--- config.mk ---
export PLATFORM = ihp-sg13g2
export DESIGN_NAME = out_display_sched_flat
export DESIGN_NICKNAME = d
export VERILOG_FILES = /design/src/rtl/out_display_sched_if.sv /design/src/rtl/out_display_sched.sv /design/src/flat_wrapper.sv
export SDC_FILE = /design/constraint.sdc
export NUM_CORES = 1
export LEC_CHECK = 0
export BUFFER_PORTS_ARGS = -buffer_cell sg13g2_buf_4
export CAP_MARGIN = 0
export CORE_MARGIN = 20
export CORE_UTILIZATION = 45
export CTS_CLUSTER_SIZE = 5
export DETAILED_ROUTE_END_ITERATION = 10
export GPL_TIMING_DRIVEN = 0
export PLACE_DENSITY = 0.77
export SYNTH_ARGS = -nofsm -noshare
export SYNTH_HDL_FRONTEND = slang
export SYNTH_SLANG_ARGS = --single-unit
--- constraint.sdc ---
create_clock -name clock -period 5.5 [get_ports clock]
set_input_delay 1.65 -clock clock [delete_from_list [all_inputs] [get_ports clock]]
set_output_delay 1.65 -clock clock [all_outputs]
set_load 0.01 [all_outputs]
--- src/rtl/out_display_sched_if.sv ---
// out_display_sched_if: CPU OUT-strobe side and display side of the output scheduler.
interface out_display_sched_if #(parameter int BITS = 32, parameter int PTR = 2);
   logic            req;
   logic [BITS-1:0] req_value;
   logic            blank;
   logic            clr_overflow;
   logic            flagOUT;
   logic [BITS-1:0] Value;
   logic            full;
   logic [PTR:0]    count;
   logic            overflow;
   modport master (output req, req_value, blank, clr_overflow,
                   input flagOUT, Value, full, count, overflow);
   modport slave (input req, req_value, blank, clr_overflow,
                  output flagOUT, Value, full, count, overflow);
endinterface

--- src/rtl/out_display_sched.sv ---
// out_display_sched: queues OUT values in a FIFO and shows each on the display
// for at least HOLD cycles; the last value stays up until a new one arrives.
module out_display_sched #(
   parameter int BITS   = 32,
   parameter int DEPTH  = 4,
   parameter int PTR    = 2,
   parameter int HOLD   = 50000000,
   parameter int HOLD_W = 26
) (
   input logic clock,
   input logic reset,
   out_display_sched_if.slave bus
);
   typedef enum logic [1:0] {IDLE, SHOW, LAST} state_t;
   state_t            r_state, w_state_nx;
   logic [BITS-1:0]   r_mem [DEPTH];
   logic [PTR-1:0]    r_wr, r_rd;
   logic [PTR:0]      r_count;
   logic [HOLD_W-1:0] r_hold;
   logic [BITS-1:0]   r_value;
   logic              r_flag, r_ovf;
   logic              w_full, w_avail, w_expired, w_pop, w_push;
   assign w_full    = r_count == (PTR+1)'(DEPTH);
   assign w_avail   = r_count != '0;
   assign w_expired = r_hold == '0;
   // IDLE/LAST pop as soon as data exists; SHOW waits for the hold to run out
   assign w_pop     = w_avail & ((r_state != SHOW) | w_expired);
   assign w_push    = bus.req & (~w_full | w_pop);
   assign w_state_nx = w_pop ? SHOW : (r_state == SHOW && w_expired) ? LAST : r_state;
   always_ff @(posedge clock)
      if (w_push) r_mem[r_wr] <= bus.req_value;
   always_ff @(posedge clock) begin
      if (!reset) begin
         r_wr    <= '0;
         r_rd    <= '0;
         r_count <= '0;
         r_state <= IDLE;
         r_hold  <= '0;
         r_value <= '0;
         r_flag  <= 1'b0;
         r_ovf   <= 1'b0;
      end else begin
         r_wr    <= w_push ? r_wr + 1'b1 : r_wr;
         r_rd    <= w_pop ? r_rd + 1'b1 : r_rd;
         r_count <= r_count + {{PTR{1'b0}}, w_push} - {{PTR{1'b0}}, w_pop};
         r_state <= w_state_nx;
         r_hold  <= w_pop ? HOLD_W'(HOLD - 1) :
                    (r_state == SHOW && !w_expired) ? r_hold - HOLD_W'(1) : r_hold;
         r_value <= w_pop ? r_mem[r_rd] : r_value;
         r_flag  <= (w_state_nx != IDLE) & ~bus.blank;
         r_ovf   <= (bus.req & ~w_push) | (r_ovf & ~bus.clr_overflow);
      end
   end
   assign bus.flagOUT  = r_flag;
   assign bus.Value    = r_value;
   assign bus.full     = w_full;
   assign bus.count    = r_count;
   assign bus.overflow = r_ovf;
endmodule

--- src/flat_wrapper.sv ---
// flat-port wrapper written by rule: the top's interface ports become plain ports
module out_display_sched_flat 
#(
   parameter int BITS   = 32,
   parameter int DEPTH  = 4,
   parameter int PTR    = 2,
   parameter int HOLD   = 50000000,
   parameter int HOLD_W = 26
)
  (clock, reset, bus_req, bus_req_value, bus_blank, bus_clr_overflow, bus_flagOUT, bus_Value, bus_full, bus_count, bus_overflow);
  out_display_sched_if #(.BITS(BITS), .PTR(PTR)) bus_i ();
  input logic clock;
  input logic reset;
  input wire logic [$bits(bus_i.req)-1:0] bus_req;
  input wire logic [$bits(bus_i.req_value)-1:0] bus_req_value;
  input wire logic [$bits(bus_i.blank)-1:0] bus_blank;
  input wire logic [$bits(bus_i.clr_overflow)-1:0] bus_clr_overflow;
  output wire logic [$bits(bus_i.flagOUT)-1:0] bus_flagOUT;
  output wire logic [$bits(bus_i.Value)-1:0] bus_Value;
  output wire logic [$bits(bus_i.full)-1:0] bus_full;
  output wire logic [$bits(bus_i.count)-1:0] bus_count;
  output wire logic [$bits(bus_i.overflow)-1:0] bus_overflow;
  assign bus_i.req = bus_req;
  assign bus_i.req_value = bus_req_value;
  assign bus_i.blank = bus_blank;
  assign bus_i.clr_overflow = bus_clr_overflow;
  assign bus_flagOUT = bus_i.flagOUT;
  assign bus_Value = bus_i.Value;
  assign bus_full = bus_i.full;
  assign bus_count = bus_i.count;
  assign bus_overflow = bus_i.overflow;
  out_display_sched #(.BITS(BITS), .DEPTH(DEPTH), .PTR(PTR), .HOLD(HOLD), .HOLD_W(HOLD_W)) u_core (.clock(clock), .reset(reset), .bus(bus_i));
endmodule
--- ihp-sg13g2_excerpts/config.mk ---
# Excerpt of ihp-sg13g2/config.mk
# The design's config.mk overrides what is set with ?=.
export DONT_USE_CELLS += \
sg13g2_lgcp_1 \
sg13g2_sighold \
sg13g2_slgcp_1 \
sg13g2_dfrbp_2
export IO_PLACER_V ?= Metal2
export IO_PLACER_H ?= Metal3
export CORE_MARGIN ?= 17.5
export PLACE_DENSITY ?= 0.65
export MIN_ROUTING_LAYER    ?= Metal2
export MAX_ROUTING_LAYER    ?= Metal5
--- ihp-sg13g2_excerpts/tech.lef ---
# Excerpt of ihp-sg13g2/lef/sg13g2_tech.lef
LAYER Metal1
  TYPE ROUTING ;
  DIRECTION HORIZONTAL ;
  PITCH 0.42 ;
  WIDTH 0.16 ;
END Metal1
LAYER Metal2
  TYPE ROUTING ;
  DIRECTION VERTICAL ;
  PITCH 0.48 ;
  WIDTH 0.20 ;
END Metal2
LAYER Metal3
  TYPE ROUTING ;
  DIRECTION HORIZONTAL ;
  PITCH 0.42 ;
  WIDTH 0.20 ;
END Metal3
LAYER Metal4
  TYPE ROUTING ;
  DIRECTION VERTICAL ;
  PITCH 0.48 ;
  WIDTH 0.20 ;
END Metal4
LAYER Metal5
  TYPE ROUTING ;
  DIRECTION HORIZONTAL ;
  PITCH 0.42 ;
  WIDTH 0.20 ;
END Metal5
# Excerpt of ihp-sg13g2/lef/sg13g2_stdcell.lef
SITE CoreSite
  CLASS CORE ;
  SIZE 0.48 BY 3.78 ;
END CoreSite
--- ihp-sg13g2_excerpts/setRC.tcl ---
# Excerpt of ihp-sg13g2/setRC.tcl
# Resistance in kohm and capacitance in pF, per um of wire. Final timing uses extracted values instead.
set_layer_rc -layer Metal2 -resistance 2.53519E-03 -capacitance 1.69121E-04
set_layer_rc -layer Metal3 -resistance 1.54329E-03 -capacitance 1.82832E-04
set_layer_rc -layer Metal4 -resistance 6.31424E-04 -capacitance 1.66454E-04
set_layer_rc -layer Metal5 -resistance 6.84051E-04 -capacitance 8.57431E-05
set_wire_rc -signal -resistance 2.07259E-03 -capacitance 1.73072E-04
set_wire_rc -clock -resistance 2.48603E-03 -capacitance 1.44812E-04
--- ihp-sg13g2_excerpts/cells.lib ---
/* An excerpt, not the whole library; the values are those that the flow read. It holds, for a
   selection of cell families, the type with the most instances after synthesis. Some cells of the
   worst setup path after layout are included. Delay tables are given for some arcs of that path.
   Everything else is left out. */
/* ihp-sg13g2/lib/sg13g2_stdcell_typ_1p20V_25C.lib */
library (sg13g2_stdcell_typ_1p20V_25C) {
  delay_model : table_lookup;
  capacitive_load_unit (1,pf);
  leakage_power_unit : "1pW";
  time_unit : "1ns";
  voltage_unit : "1V";
  input_threshold_pct_fall : 50;
  input_threshold_pct_rise : 50;
  nom_temperature : 25;
  nom_voltage : 1.2;
  output_threshold_pct_fall : 50;
  output_threshold_pct_rise : 50;
  slew_lower_threshold_pct_fall : 20;
  slew_lower_threshold_pct_rise : 20;
  slew_upper_threshold_pct_fall : 80;
  slew_upper_threshold_pct_rise : 80;
  operating_conditions (sg13g2_stdcell_typ_1p20V_25C) {
    process : 1;
    temperature : 25;
    voltage : 1.2;
  }
  lu_table_template (TIMING_DELAY_7x7ds1) {
    variable_1 : input_net_transition;
    variable_2 : total_output_net_capacitance;
  }
  cell (sg13g2_a21oi_1) {
    area : 9.072;
    cell_leakage_power : 114.477;
    pin (Y) {
      direction : "output";
      function : "!((A1*A2)+B1)";
      max_capacitance : 0.3;
    }
    pin (A1) {
      direction : "input";
      capacitance : 0.00301392;
      rise_capacitance : 0.00298592;
      fall_capacitance : 0.00304192;
    }
    pin (A2) {
      direction : "input";
      capacitance : 0.00304949;
      rise_capacitance : 0.00309582;
      fall_capacitance : 0.00300316;
    }
    pin (B1) {
      direction : "input";
      capacitance : 0.00287829;
      rise_capacitance : 0.0029488;
      fall_capacitance : 0.00280779;
    }
  }
  cell (sg13g2_and2_1) {
    area : 9.072;
    pin (X) {
      direction : "output";
      function : "(A*B)";
      max_capacitance : 0.3;
      timing () {
        related_pin : "B";
        timing_sense : positive_unate;
        timing_type : combinational;
        cell_rise (TIMING_DELAY_7x7ds1) {
          index_1 ("0.0186, 0.0966, 0.174, 0.3294, 0.6408, 1.263, 2.5074");
          index_2 ("0.001, 0.0234, 0.039, 0.0648, 0.108, 0.18, 0.3");
          values ( \
            "0.0708644, 0.139707, 0.183297, 0.254913, 0.374553, 0.573992, 0.906072", \
            "0.101782, 0.171414, 0.21506, 0.286705, 0.406499, 0.60576, 0.938076", \
            "0.12286, 0.19369, 0.237393, 0.309169, 0.428788, 0.628273, 0.960245", \
            "0.153264, 0.226618, 0.270243, 0.341977, 0.461873, 0.661303, 0.993491", \
            "0.194895, 0.275986, 0.319144, 0.390797, 0.510158, 0.709518, 1.04161", \
            "0.249501, 0.343695, 0.388548, 0.460117, 0.57928, 0.778562, 1.11102", \
            "0.321032, 0.436225, 0.485923, 0.559083, 0.679413, 0.879465, 1.2122" \
          );
        }
      }
    }
    pin (A) {
      direction : "input";
      capacitance : 0.00254256;
      rise_capacitance : 0.00254437;
      fall_capacitance : 0.00254074;
    }
    pin (B) {
      direction : "input";
      capacitance : 0.00253612;
      rise_capacitance : 0.0025895;
      fall_capacitance : 0.00248274;
    }
  }
  cell (sg13g2_buf_4) {
    area : 14.5152;
    pin (X) {
      direction : "output";
      function : "A";
      max_capacitance : 1.2;
      timing () {
        related_pin : "A";
        timing_sense : positive_unate;
        timing_type : combinational;
        cell_rise (TIMING_DELAY_7x7ds1) {
          index_1 ("0.0186, 0.0966, 0.174, 0.3294, 0.6408, 1.263, 2.5074");
          index_2 ("0.001, 0.0936, 0.156, 0.2592, 0.432, 0.72, 1.2");
          values ( \
            "0.0708627, 0.146472, 0.190494, 0.262318, 0.382614, 0.582578, 0.915767", \
            "0.112562, 0.189354, 0.233147, 0.305124, 0.425221, 0.625319, 0.958699", \
            "0.142069, 0.221334, 0.264958, 0.336668, 0.456993, 0.657009, 0.989728", \
            "0.186016, 0.270647, 0.313167, 0.384914, 0.504516, 0.704125, 1.03711", \
            "0.250398, 0.343617, 0.387176, 0.458528, 0.576566, 0.774763, 1.10751", \
            "0.343592, 0.452729, 0.497676, 0.567669, 0.685707, 0.882699, 1.21466", \
            "0.476174, 0.609273, 0.659483, 0.731131, 0.84833, 1.04444, 1.3752" \
          );
        }
      }
    }
    pin (A) {
      direction : "input";
      capacitance : 0.00370215;
      rise_capacitance : 0.0038592;
      fall_capacitance : 0.00354511;
    }
  }
  cell (sg13g2_dfrbpq_1) {
    area : 48.9888;
    cell_leakage_power : 510.516;
    pin (Q) {
      direction : "output";
      function : "IQ";
      max_capacitance : 0.3;
    }
    pin (CLK) {
      direction : "input";
      capacitance : 0.00276968;
      rise_capacitance : 0.00296935;
      fall_capacitance : 0.00253673;
    }
    pin (D) {
      direction : "input";
      capacitance : 0.00141962;
      rise_capacitance : 0.00140953;
      fall_capacitance : 0.00142972;
    }
    pin (RESET_B) {
      direction : "input";
      capacitance : 0.00508666;
      rise_capacitance : 0.00509659;
      fall_capacitance : 0.00507838;
    }
    ff (IQ,IQN) {
      clear : "RESET_B'";
      clocked_on : "CLK";
      next_state : "D";
    }
  }
  cell (sg13g2_mux2_1) {
    area : 18.144;
    cell_leakage_power : 246.339;
    pin (X) {
      direction : "output";
      function : "(!S*A0)+(S*A1)";
      max_capacitance : 0.3;
    }
    pin (A0) {
      direction : "input";
      capacitance : 0.00278055;
      rise_capacitance : 0.00282301;
      fall_capacitance : 0.00273808;
    }
    pin (A1) {
      direction : "input";
      capacitance : 0.00288461;
      rise_capacitance : 0.0029269;
      fall_capacitance : 0.00284232;
    }
    pin (S) {
      direction : "input";
      capacitance : 0.00505031;
      rise_capacitance : 0.00509659;
      fall_capacitance : 0.00500403;
    }
  }
  cell (sg13g2_nand2_1) {
    area : 7.2576;
    cell_leakage_power : 81.2456;
    pin (Y) {
      direction : "output";
      function : "!(A*B)";
      max_capacitance : 0.3;
    }
    pin (A) {
      direction : "input";
      capacitance : 0.00288593;
      rise_capacitance : 0.00292764;
      fall_capacitance : 0.00284422;
    }
    pin (B) {
      direction : "input";
      capacitance : 0.00297812;
      rise_capacitance : 0.00309603;
      fall_capacitance : 0.0028602;
    }
  }
  cell (sg13g2_nor2_1) {
    area : 7.2576;
    pin (Y) {
      direction : "output";
      function : "!(A+B)";
      max_capacitance : 0.3;
      timing () {
        related_pin : "A";
        timing_sense : negative_unate;
        timing_type : combinational;
        cell_rise (TIMING_DELAY_7x7ds1) {
          index_1 ("0.0186, 0.0966, 0.174, 0.3294, 0.6408, 1.263, 2.5074");
          index_2 ("0.001, 0.0234, 0.039, 0.0648, 0.108, 0.18, 0.3");
          values ( \
            "0.0419479, 0.172917, 0.262696, 0.410879, 0.65908, 1.07259, 1.76256", \
            "0.0656106, 0.20404, 0.294121, 0.442904, 0.691418, 1.10509, 1.79543", \
            "0.078468, 0.231196, 0.322426, 0.471306, 0.720053, 1.13415, 1.82326", \
            "0.0942048, 0.278964, 0.376611, 0.528871, 0.778382, 1.19248, 1.88214", \
            "0.113173, 0.354733, 0.468592, 0.635964, 0.89528, 1.31255, 2.0027", \
            "0.138483, 0.462657, 0.607311, 0.806095, 1.09842, 1.54006, 2.23976", \
            "0.171975, 0.607649, 0.801928, 1.06065, 1.41535, 1.92632, 2.68189" \
          );
        }
      }
    }
    pin (A) {
      direction : "input";
      capacitance : 0.00304068;
      rise_capacitance : 0.00301218;
      fall_capacitance : 0.00306918;
    }
    pin (B) {
      direction : "input";
      capacitance : 0.00291906;
      rise_capacitance : 0.00299277;
      fall_capacitance : 0.00284534;
    }
  }
}
After elaboration in Yosys (flattened, before gate mapping) --
Memory sizes are Yosys's and may differ from the RTL's. A register that Yosys moved wholly into a read port is not among the register bits. Cells that the tools add are included.
Cells by class: add/subtract/negate cells 5, equal/unequal tests 3, muxes and demuxes 6, bitwise operators 13, reductions and logical operators 9
Operators by type and width (count):
- $mux 26 | 2
- $logic_not 26->1 | 1
- $sub 26x1->26 const B | 1
- $and 1x1->1 | 5
- $not 1->1 | 5
- $add 2x1->2 const B | 2
- $mux 2 | 2
- $reduce_bool 2->1 | 2
- $add 3x1->3 | 1
- $eq 3x3->1 const B | 1
- $or 1x1->1 | 3
- $reduce_bool 3->1 | 1
- $sub 3x1->3 | 1
- $eq 2x1->1 const B | 1
- $logic_and 1x1->1 | 2
- $logic_not 1->1 | 2
- $mux 1 | 2
- $ne 2x1->1 const B | 1
- $reduce_or 2->1 | 1
Word-level totals: register bits after elaboration 37, bits in writable memories 128, input port bits 37, output and inout bits 38, word-level logic and storage cells 45, memories kept 1
Memory list:
- u_core.r_mem | depth 4, bits a word 32, read ports 1, clocked after Yosys merged registers in 1, wr ports 1, line out_display_sched.sv:16 | logic [BITS-1:0] r_mem [DEPTH];

Longest topological paths before layout --
word-level depth 8, depth in mapped cells 10, depth with buffers taken out 6

Least setup slack after synthesis --
No wires, ideal clock.
path type input to register, start point in bus_req, end point mem u_core.r_mem[0][10], library setup time 0.122 ns, arrival 2.357 ns, data required time 5.378 ns, slack 3.021 ns, cell stages on the path 4, buffers on the path 1, path through inv_1 > nor4_2 > buf_8 > mux2_1
Between the ends: word-level cells in the longest chain between the ends 3
RTL lines:
- from (decl) | line flat_wrapper.sv:14 | input wire logic [$bits(bus_i.req)-1:0] bus_req;
- $and 1x1->1 | line out_display_sched.sv:28 | assign w_push = bus.req & (~w_full | w_pop);
- $mux 1 | line out_display_sched.sv:31 | if (w_push) r_mem[r_wr] <= bus.req_value;
- $mux 1 (not written as such) | line out_display_sched.sv:31
- to (decl) | line out_display_sched.sv:16
Every way passes these cells.

Worst setup path after layout --
start point reg u_core.r_count[0] (netlist: u_core.bus.count[0]), end point out bus_full
Between the ends: word-level cells in the longest chain between the ends 1
RTL lines:
- from (decl) | line out_display_sched.sv:18 | logic [PTR:0] r_count;
- from (signal assigned) | line out_display_sched.sv:45 | r_count <= r_count + {{PTR{1'b0}}, w_push} - {{PTR{1'b0}}, w_pop};
- $eq 3x3->1 | line out_display_sched.sv:23 | assign w_full = r_count == (PTR+1)'(DEPTH);
- to (decl) | line flat_wrapper.sv:20 | output wire logic [$bits(bus_i.full)-1:0] bus_full;
Every way passes these cells.

The excerpt's cells in the synthesized netlist --
Instances and area:
- dfrbpq_1 | count 197, area of all instances 9650.8 µm²
- mux2_1 | count 131, area of all instances 2376.9 µm²
- nand2_1 | count 83, area of all instances 602.4 µm²
- a21oi_1 | count 62, area of all instances 562.5 µm²
- nor2_1 | count 25, area of all instances 181.4 µm²
- buf_4 | count 2, area of all instances 29.0 µm²
- and2_1 | count 2, area of all instances 18.1 µm²
- types not in the excerpt (26) | count 203, area of all instances 2928.4 µm²
- total | count 705, area of all instances 16349.5 µm²

Worst setup path after layout, arc by arc --
Extracted parasitics: loads include the wires, and delays are computed at the effective capacitance, not at the whole load.
Launch: path type register to output, clock arrival at the launching flip-flop 0.3755 ns
Arcs:
- dfrbpq_1 | arc CLK -> Q, transitions rise -> fall, input wire delay 0.0000 ns, input transition 0.0321 ns, fanout 2, load 0.0087 pF, cell delay 0.1797 ns
- buf_1 | arc A -> X, transitions fall -> fall, input wire delay 0.0001 ns, input transition 0.0356 ns, fanout 7, load 0.0324 pF, cell delay 0.1350 ns
- nor2_1 | arc A -> Y, transitions fall -> rise, input wire delay 0.0006 ns, input transition 0.1058 ns, fanout 2, load 0.0070 pF, cell delay 0.1047 ns
- and2_1 | arc B -> X, transitions rise -> rise, input wire delay 0.0000 ns, input transition 0.0877 ns, fanout 3, load 0.0212 pF, cell delay 0.1607 ns
- buf_4 | arc A -> X, transitions rise -> rise, input wire delay 0.0004 ns, input transition 0.0969 ns, fanout 1, load 0.0134 pF, cell delay 0.1229 ns
End of the path: arrival 1.0798 ns, data required time 3.8500 ns, slack 2.7702 ns

==> impl_metrics.csv <==
group,metric,value,unit
outcome,status,"finished with violations",
outcome,violations,"max-fanout violations",
sta,tightest_slew,0.487,ns
cells_and_area,syn_to_final_growth,26.3,%
grt,grt_pass1_vias,6525,
sta,setup-tns-final,0,ns
logic_synthesis,yosys_warnings,1,
power,leakagePower,1060,nW
floorplanning,die_h,231,um
placed_design,gp_congestion,0.495,
sta,maxSlewViolCount,0,
critical_path,critPathKind,"flip-flop to output port",
cts,cts-root-buf,"buf_8",
logic_synthesis,ys_types,33,
cts,cts.sinks,197,
placed_design,numPortBuffers,73,
cts,clkLatencyLatePin,0.38,ns
cells_and_area,fillers,1740,
hold_path,holdCritPathClass,"flip-flop to flip-flop",
cts,ctsResizeCount,0,
sta,drv_fanout,1,
cells_and_area,drive_gt1_share,13.4,%
critical_path,arrival,1.08,ns
route,vias_per_cell,5.65,
cts,postCtsSetupRepairBufs,0,
logic_synthesis,synth_area,16300,um2
route,wl_per_cell,28.0,um
floorplanning,row_count,49,
route,route.detailed.drc,0,
cts,cts_buffer_depth,3,
critical_path,cp.required,3.85,ns
logic_synthesis,yosys-top-cells-area,"dfrbpq_1 (59%), mux2_1 (15%), mux4_1 (7.5%), nand2_1 (3.7%), a21oi_1 (3.4%)",
logic_synthesis,syn_avg_cell_area,23.2,um2
logic_synthesis,synth_area_leader_cell,"dfrbpq_1",
cts,htreeDepth,5,
placed_design,pre_cts_ws,2.40,ns
floorplanning,die_w,231,um
cts,numCtsBuffers,49,
grt,overflow,0,
logic_synthesis,synth_top_area_share,59.0,%
logic_synthesis,synth-seq-area-share,59.0,%
cells_and_area,nNetsFinal,1102,
logic_synthesis,syn_inst,705,
power,power_density,215,nW/um2
floorplanning,tap_cells,0,
critical_path,cp-end-kind,"output port",
sta,min_period,2.73,ns
placed_design,place_area,19100,um2
floorplanning,start_util,46.4,%
cells_and_area,antenna_cells,0,
cts,tritoncts,"built",
sta,rsz0062_at_grt,"false",
route,wl,29900,um
grt,gr-usage-all-layers,7.53,%
grt,grt_max_degree,17,
route,ant_nets,0,
placed_design,dpl.hpwl,22200,um
sta,setup_violations,0,
grt,grt_first_pass_wirelength,46200,um
route,drtPass1Iterations,4,
power,peakVddDrop,4.21,mV
sta,skew,0.00769,ns
cells_and_area,seq_area,9650,um2
logic_synthesis,ys_ff_latch,197,
sta,hold_viol,0,
sta,setup_ws,2.77,ns
sta,max_freq,0.366,GHz
flow_run,max_cap_viol_count,0,
sta,maxSlewHeadroom,80.6,%
route,drt-initial-drc-count,257,
route,vias,6039,
floorplanning,core_area,35200,um2
critical_path,worstPathMaxFanout,7,
logic_synthesis,synthFlopType,"dfrbpq_1",
grt,antenna_found_initial,0,
critical_path,critPathLaunchType,"flip-flop",
floorplanning,die-area,53200,um2
cts,clk_pin_slew,0.03,ns
floorplanning,boundaryPins,75,
power,power.total,4.45,mW
cts,hold_buffers,0,
sta,period_share,49.6,%
cells_and_area,multi_input_area,6130,um2
cells_and_area,fin_area,20700,um2
placed cells by master, fill, tap and decap left out, types with 3 or more instances in the layout:
| cell | synthesis | layout |
|---|---|---|
| nor3_2 | 3 | 3 |
| mux4_1 | 32 | 32 |
| inv_1 | 19 | 24 |
| o21ai_1 | 28 | 28 |
| buf_8 | 6 | 39 |
| dfrbpq_1 | 197 | 197 |
| buf_16 | 0 | 16 |
| nand3b_1 | 3 | 3 |
| nor3_1 | 16 | 16 |
| or3_1 | 4 | 4 |
| nor2_1 | 25 | 25 |
| a21oi_1 | 62 | 62 |
| mux2_1 | 131 | 131 |
| nand3_1 | 7 | 7 |
| or2_1 | 5 | 5 |
| nand4_1 | 7 | 7 |
| tiehi | 1 | 197 |
| nand2b_1 | 6 | 6 |
| nor4_1 | 5 | 5 |
| nor4_2 | 3 | 3 |
| xnor2_1 | 4 | 4 |
| buf_4 | 2 | 75 |
| a21o_1 | 3 | 3 |
| nand2_1 | 83 | 83 |
| buf_2 | 7 | 7 |
| buf_1 | 31 | 71 |
| a221oi_1 | 5 | 5 |
kinds of logic after synthesis:
| family | share of synthesized area (%) |
|---|---|
| other cells | 0.0444 |
| xor+xnor | 0.533 |
| compound gates | 5.74 |
| mux | 22.0 |
| flops | 59.0 |
| buf+inv | 3.44 |
| simple gates | 9.22 |
flip-flops by register name, summed over array words and instances, names as in the netlist:
signal and flops:
u_core.r_state 2, u_core.r_mem 128, u_core.bus.flagOUT 1, u_core.bus.Value 32, u_core.r_hold 26, u_core.bus.overflow 1, u_core.r_wr 2, u_core.r_rd 2
u_core.bus.count 3
where the power goes:
part	switching, mW	internal [mW]
clock network	0.439	0.866
registers	0.115	2.35
logic	0.295	0.385
worst max-delay path: stages, from the launching register on:
cell and delay, ns:
dfrbpq_1 0.18, buf_1 0.14, nor2_1 0.10, and2_1 0.16
buf_4 0.12
metrics by stage:
stage	utilization [%]	hold slack, ns	cells
after floorplan	-	0.280	901
after global placement	53.5	0.288	974
after detailed placement	54.3	0.294	1014
after CTS	58.7	0.302	1068
after global routing	58.7	0.314	1068
final	58.7	0.297	1068
layer usage:
layer   part of all wire, %  wire length [um]  global-route usage (%)  vias to the layer above
Metal1                    -                 -                       -                     3233
Metal2                   55             16400                    18.8                     2708
Metal3                   44             13100                    12.0                       93
Metal4                  1.4               422                  0.0326                        5
Metal5                 0.11                33                       0                        -
worst paths after layout:
path                                           from                                 to  slack [ns]  cells past startpoint
setup reg to reg      u_core.r_hold[6]$_SDFFE_PN0P_       u_core.r_mem[0][9]$_DFFE_PP_        2.88                     12
hold reg to reg   u_core.bus.Value[13]$_SDFFE_PN0P_  u_core.bus.Value[13]$_SDFFE_PN0P_        0.30                      2
setup / recovery     u_core.bus.count[0]$_SDFF_PN0_                           bus_full        2.77                      4
hold / removal    u_core.bus.Value[13]$_SDFFE_PN0P_  u_core.bus.Value[13]$_SDFFE_PN0P_        0.30                      2
synthesized netlist by cell type (3+ instances only):
library cell / count
dfrbpq_1: 197
mux2_1: 131
nand2_1: 83
a21oi_1: 62
mux4_1: 32
buf_1: 31
o21ai_1: 28
nor2_1: 25
inv_1: 19
nor3_1: 16
buf_2: 7
nand3_1: 7
nand4_1: 7
buf_8: 6
nand2b_1: 6
a221oi_1: 5
nor4_1: 5
or2_1: 5
or3_1: 4
xnor2_1: 4
a21o_1: 3
nand3b_1: 3
nor3_2: 3
nor4_2: 3
cell type report:
cell class	count	area share (%)
Sequential cell	197	46.7
Multi-Input combinational cell	442	29.7
Clock buffer	49	7.28
Tie cell	197	6.92
Timing Repair Buffer	113	6.54
Buffer	46	2.22
Inverter	19	0.501
Clock inverter	5	0.132
No activity file was read; power rests on OpenSTA's default activity.
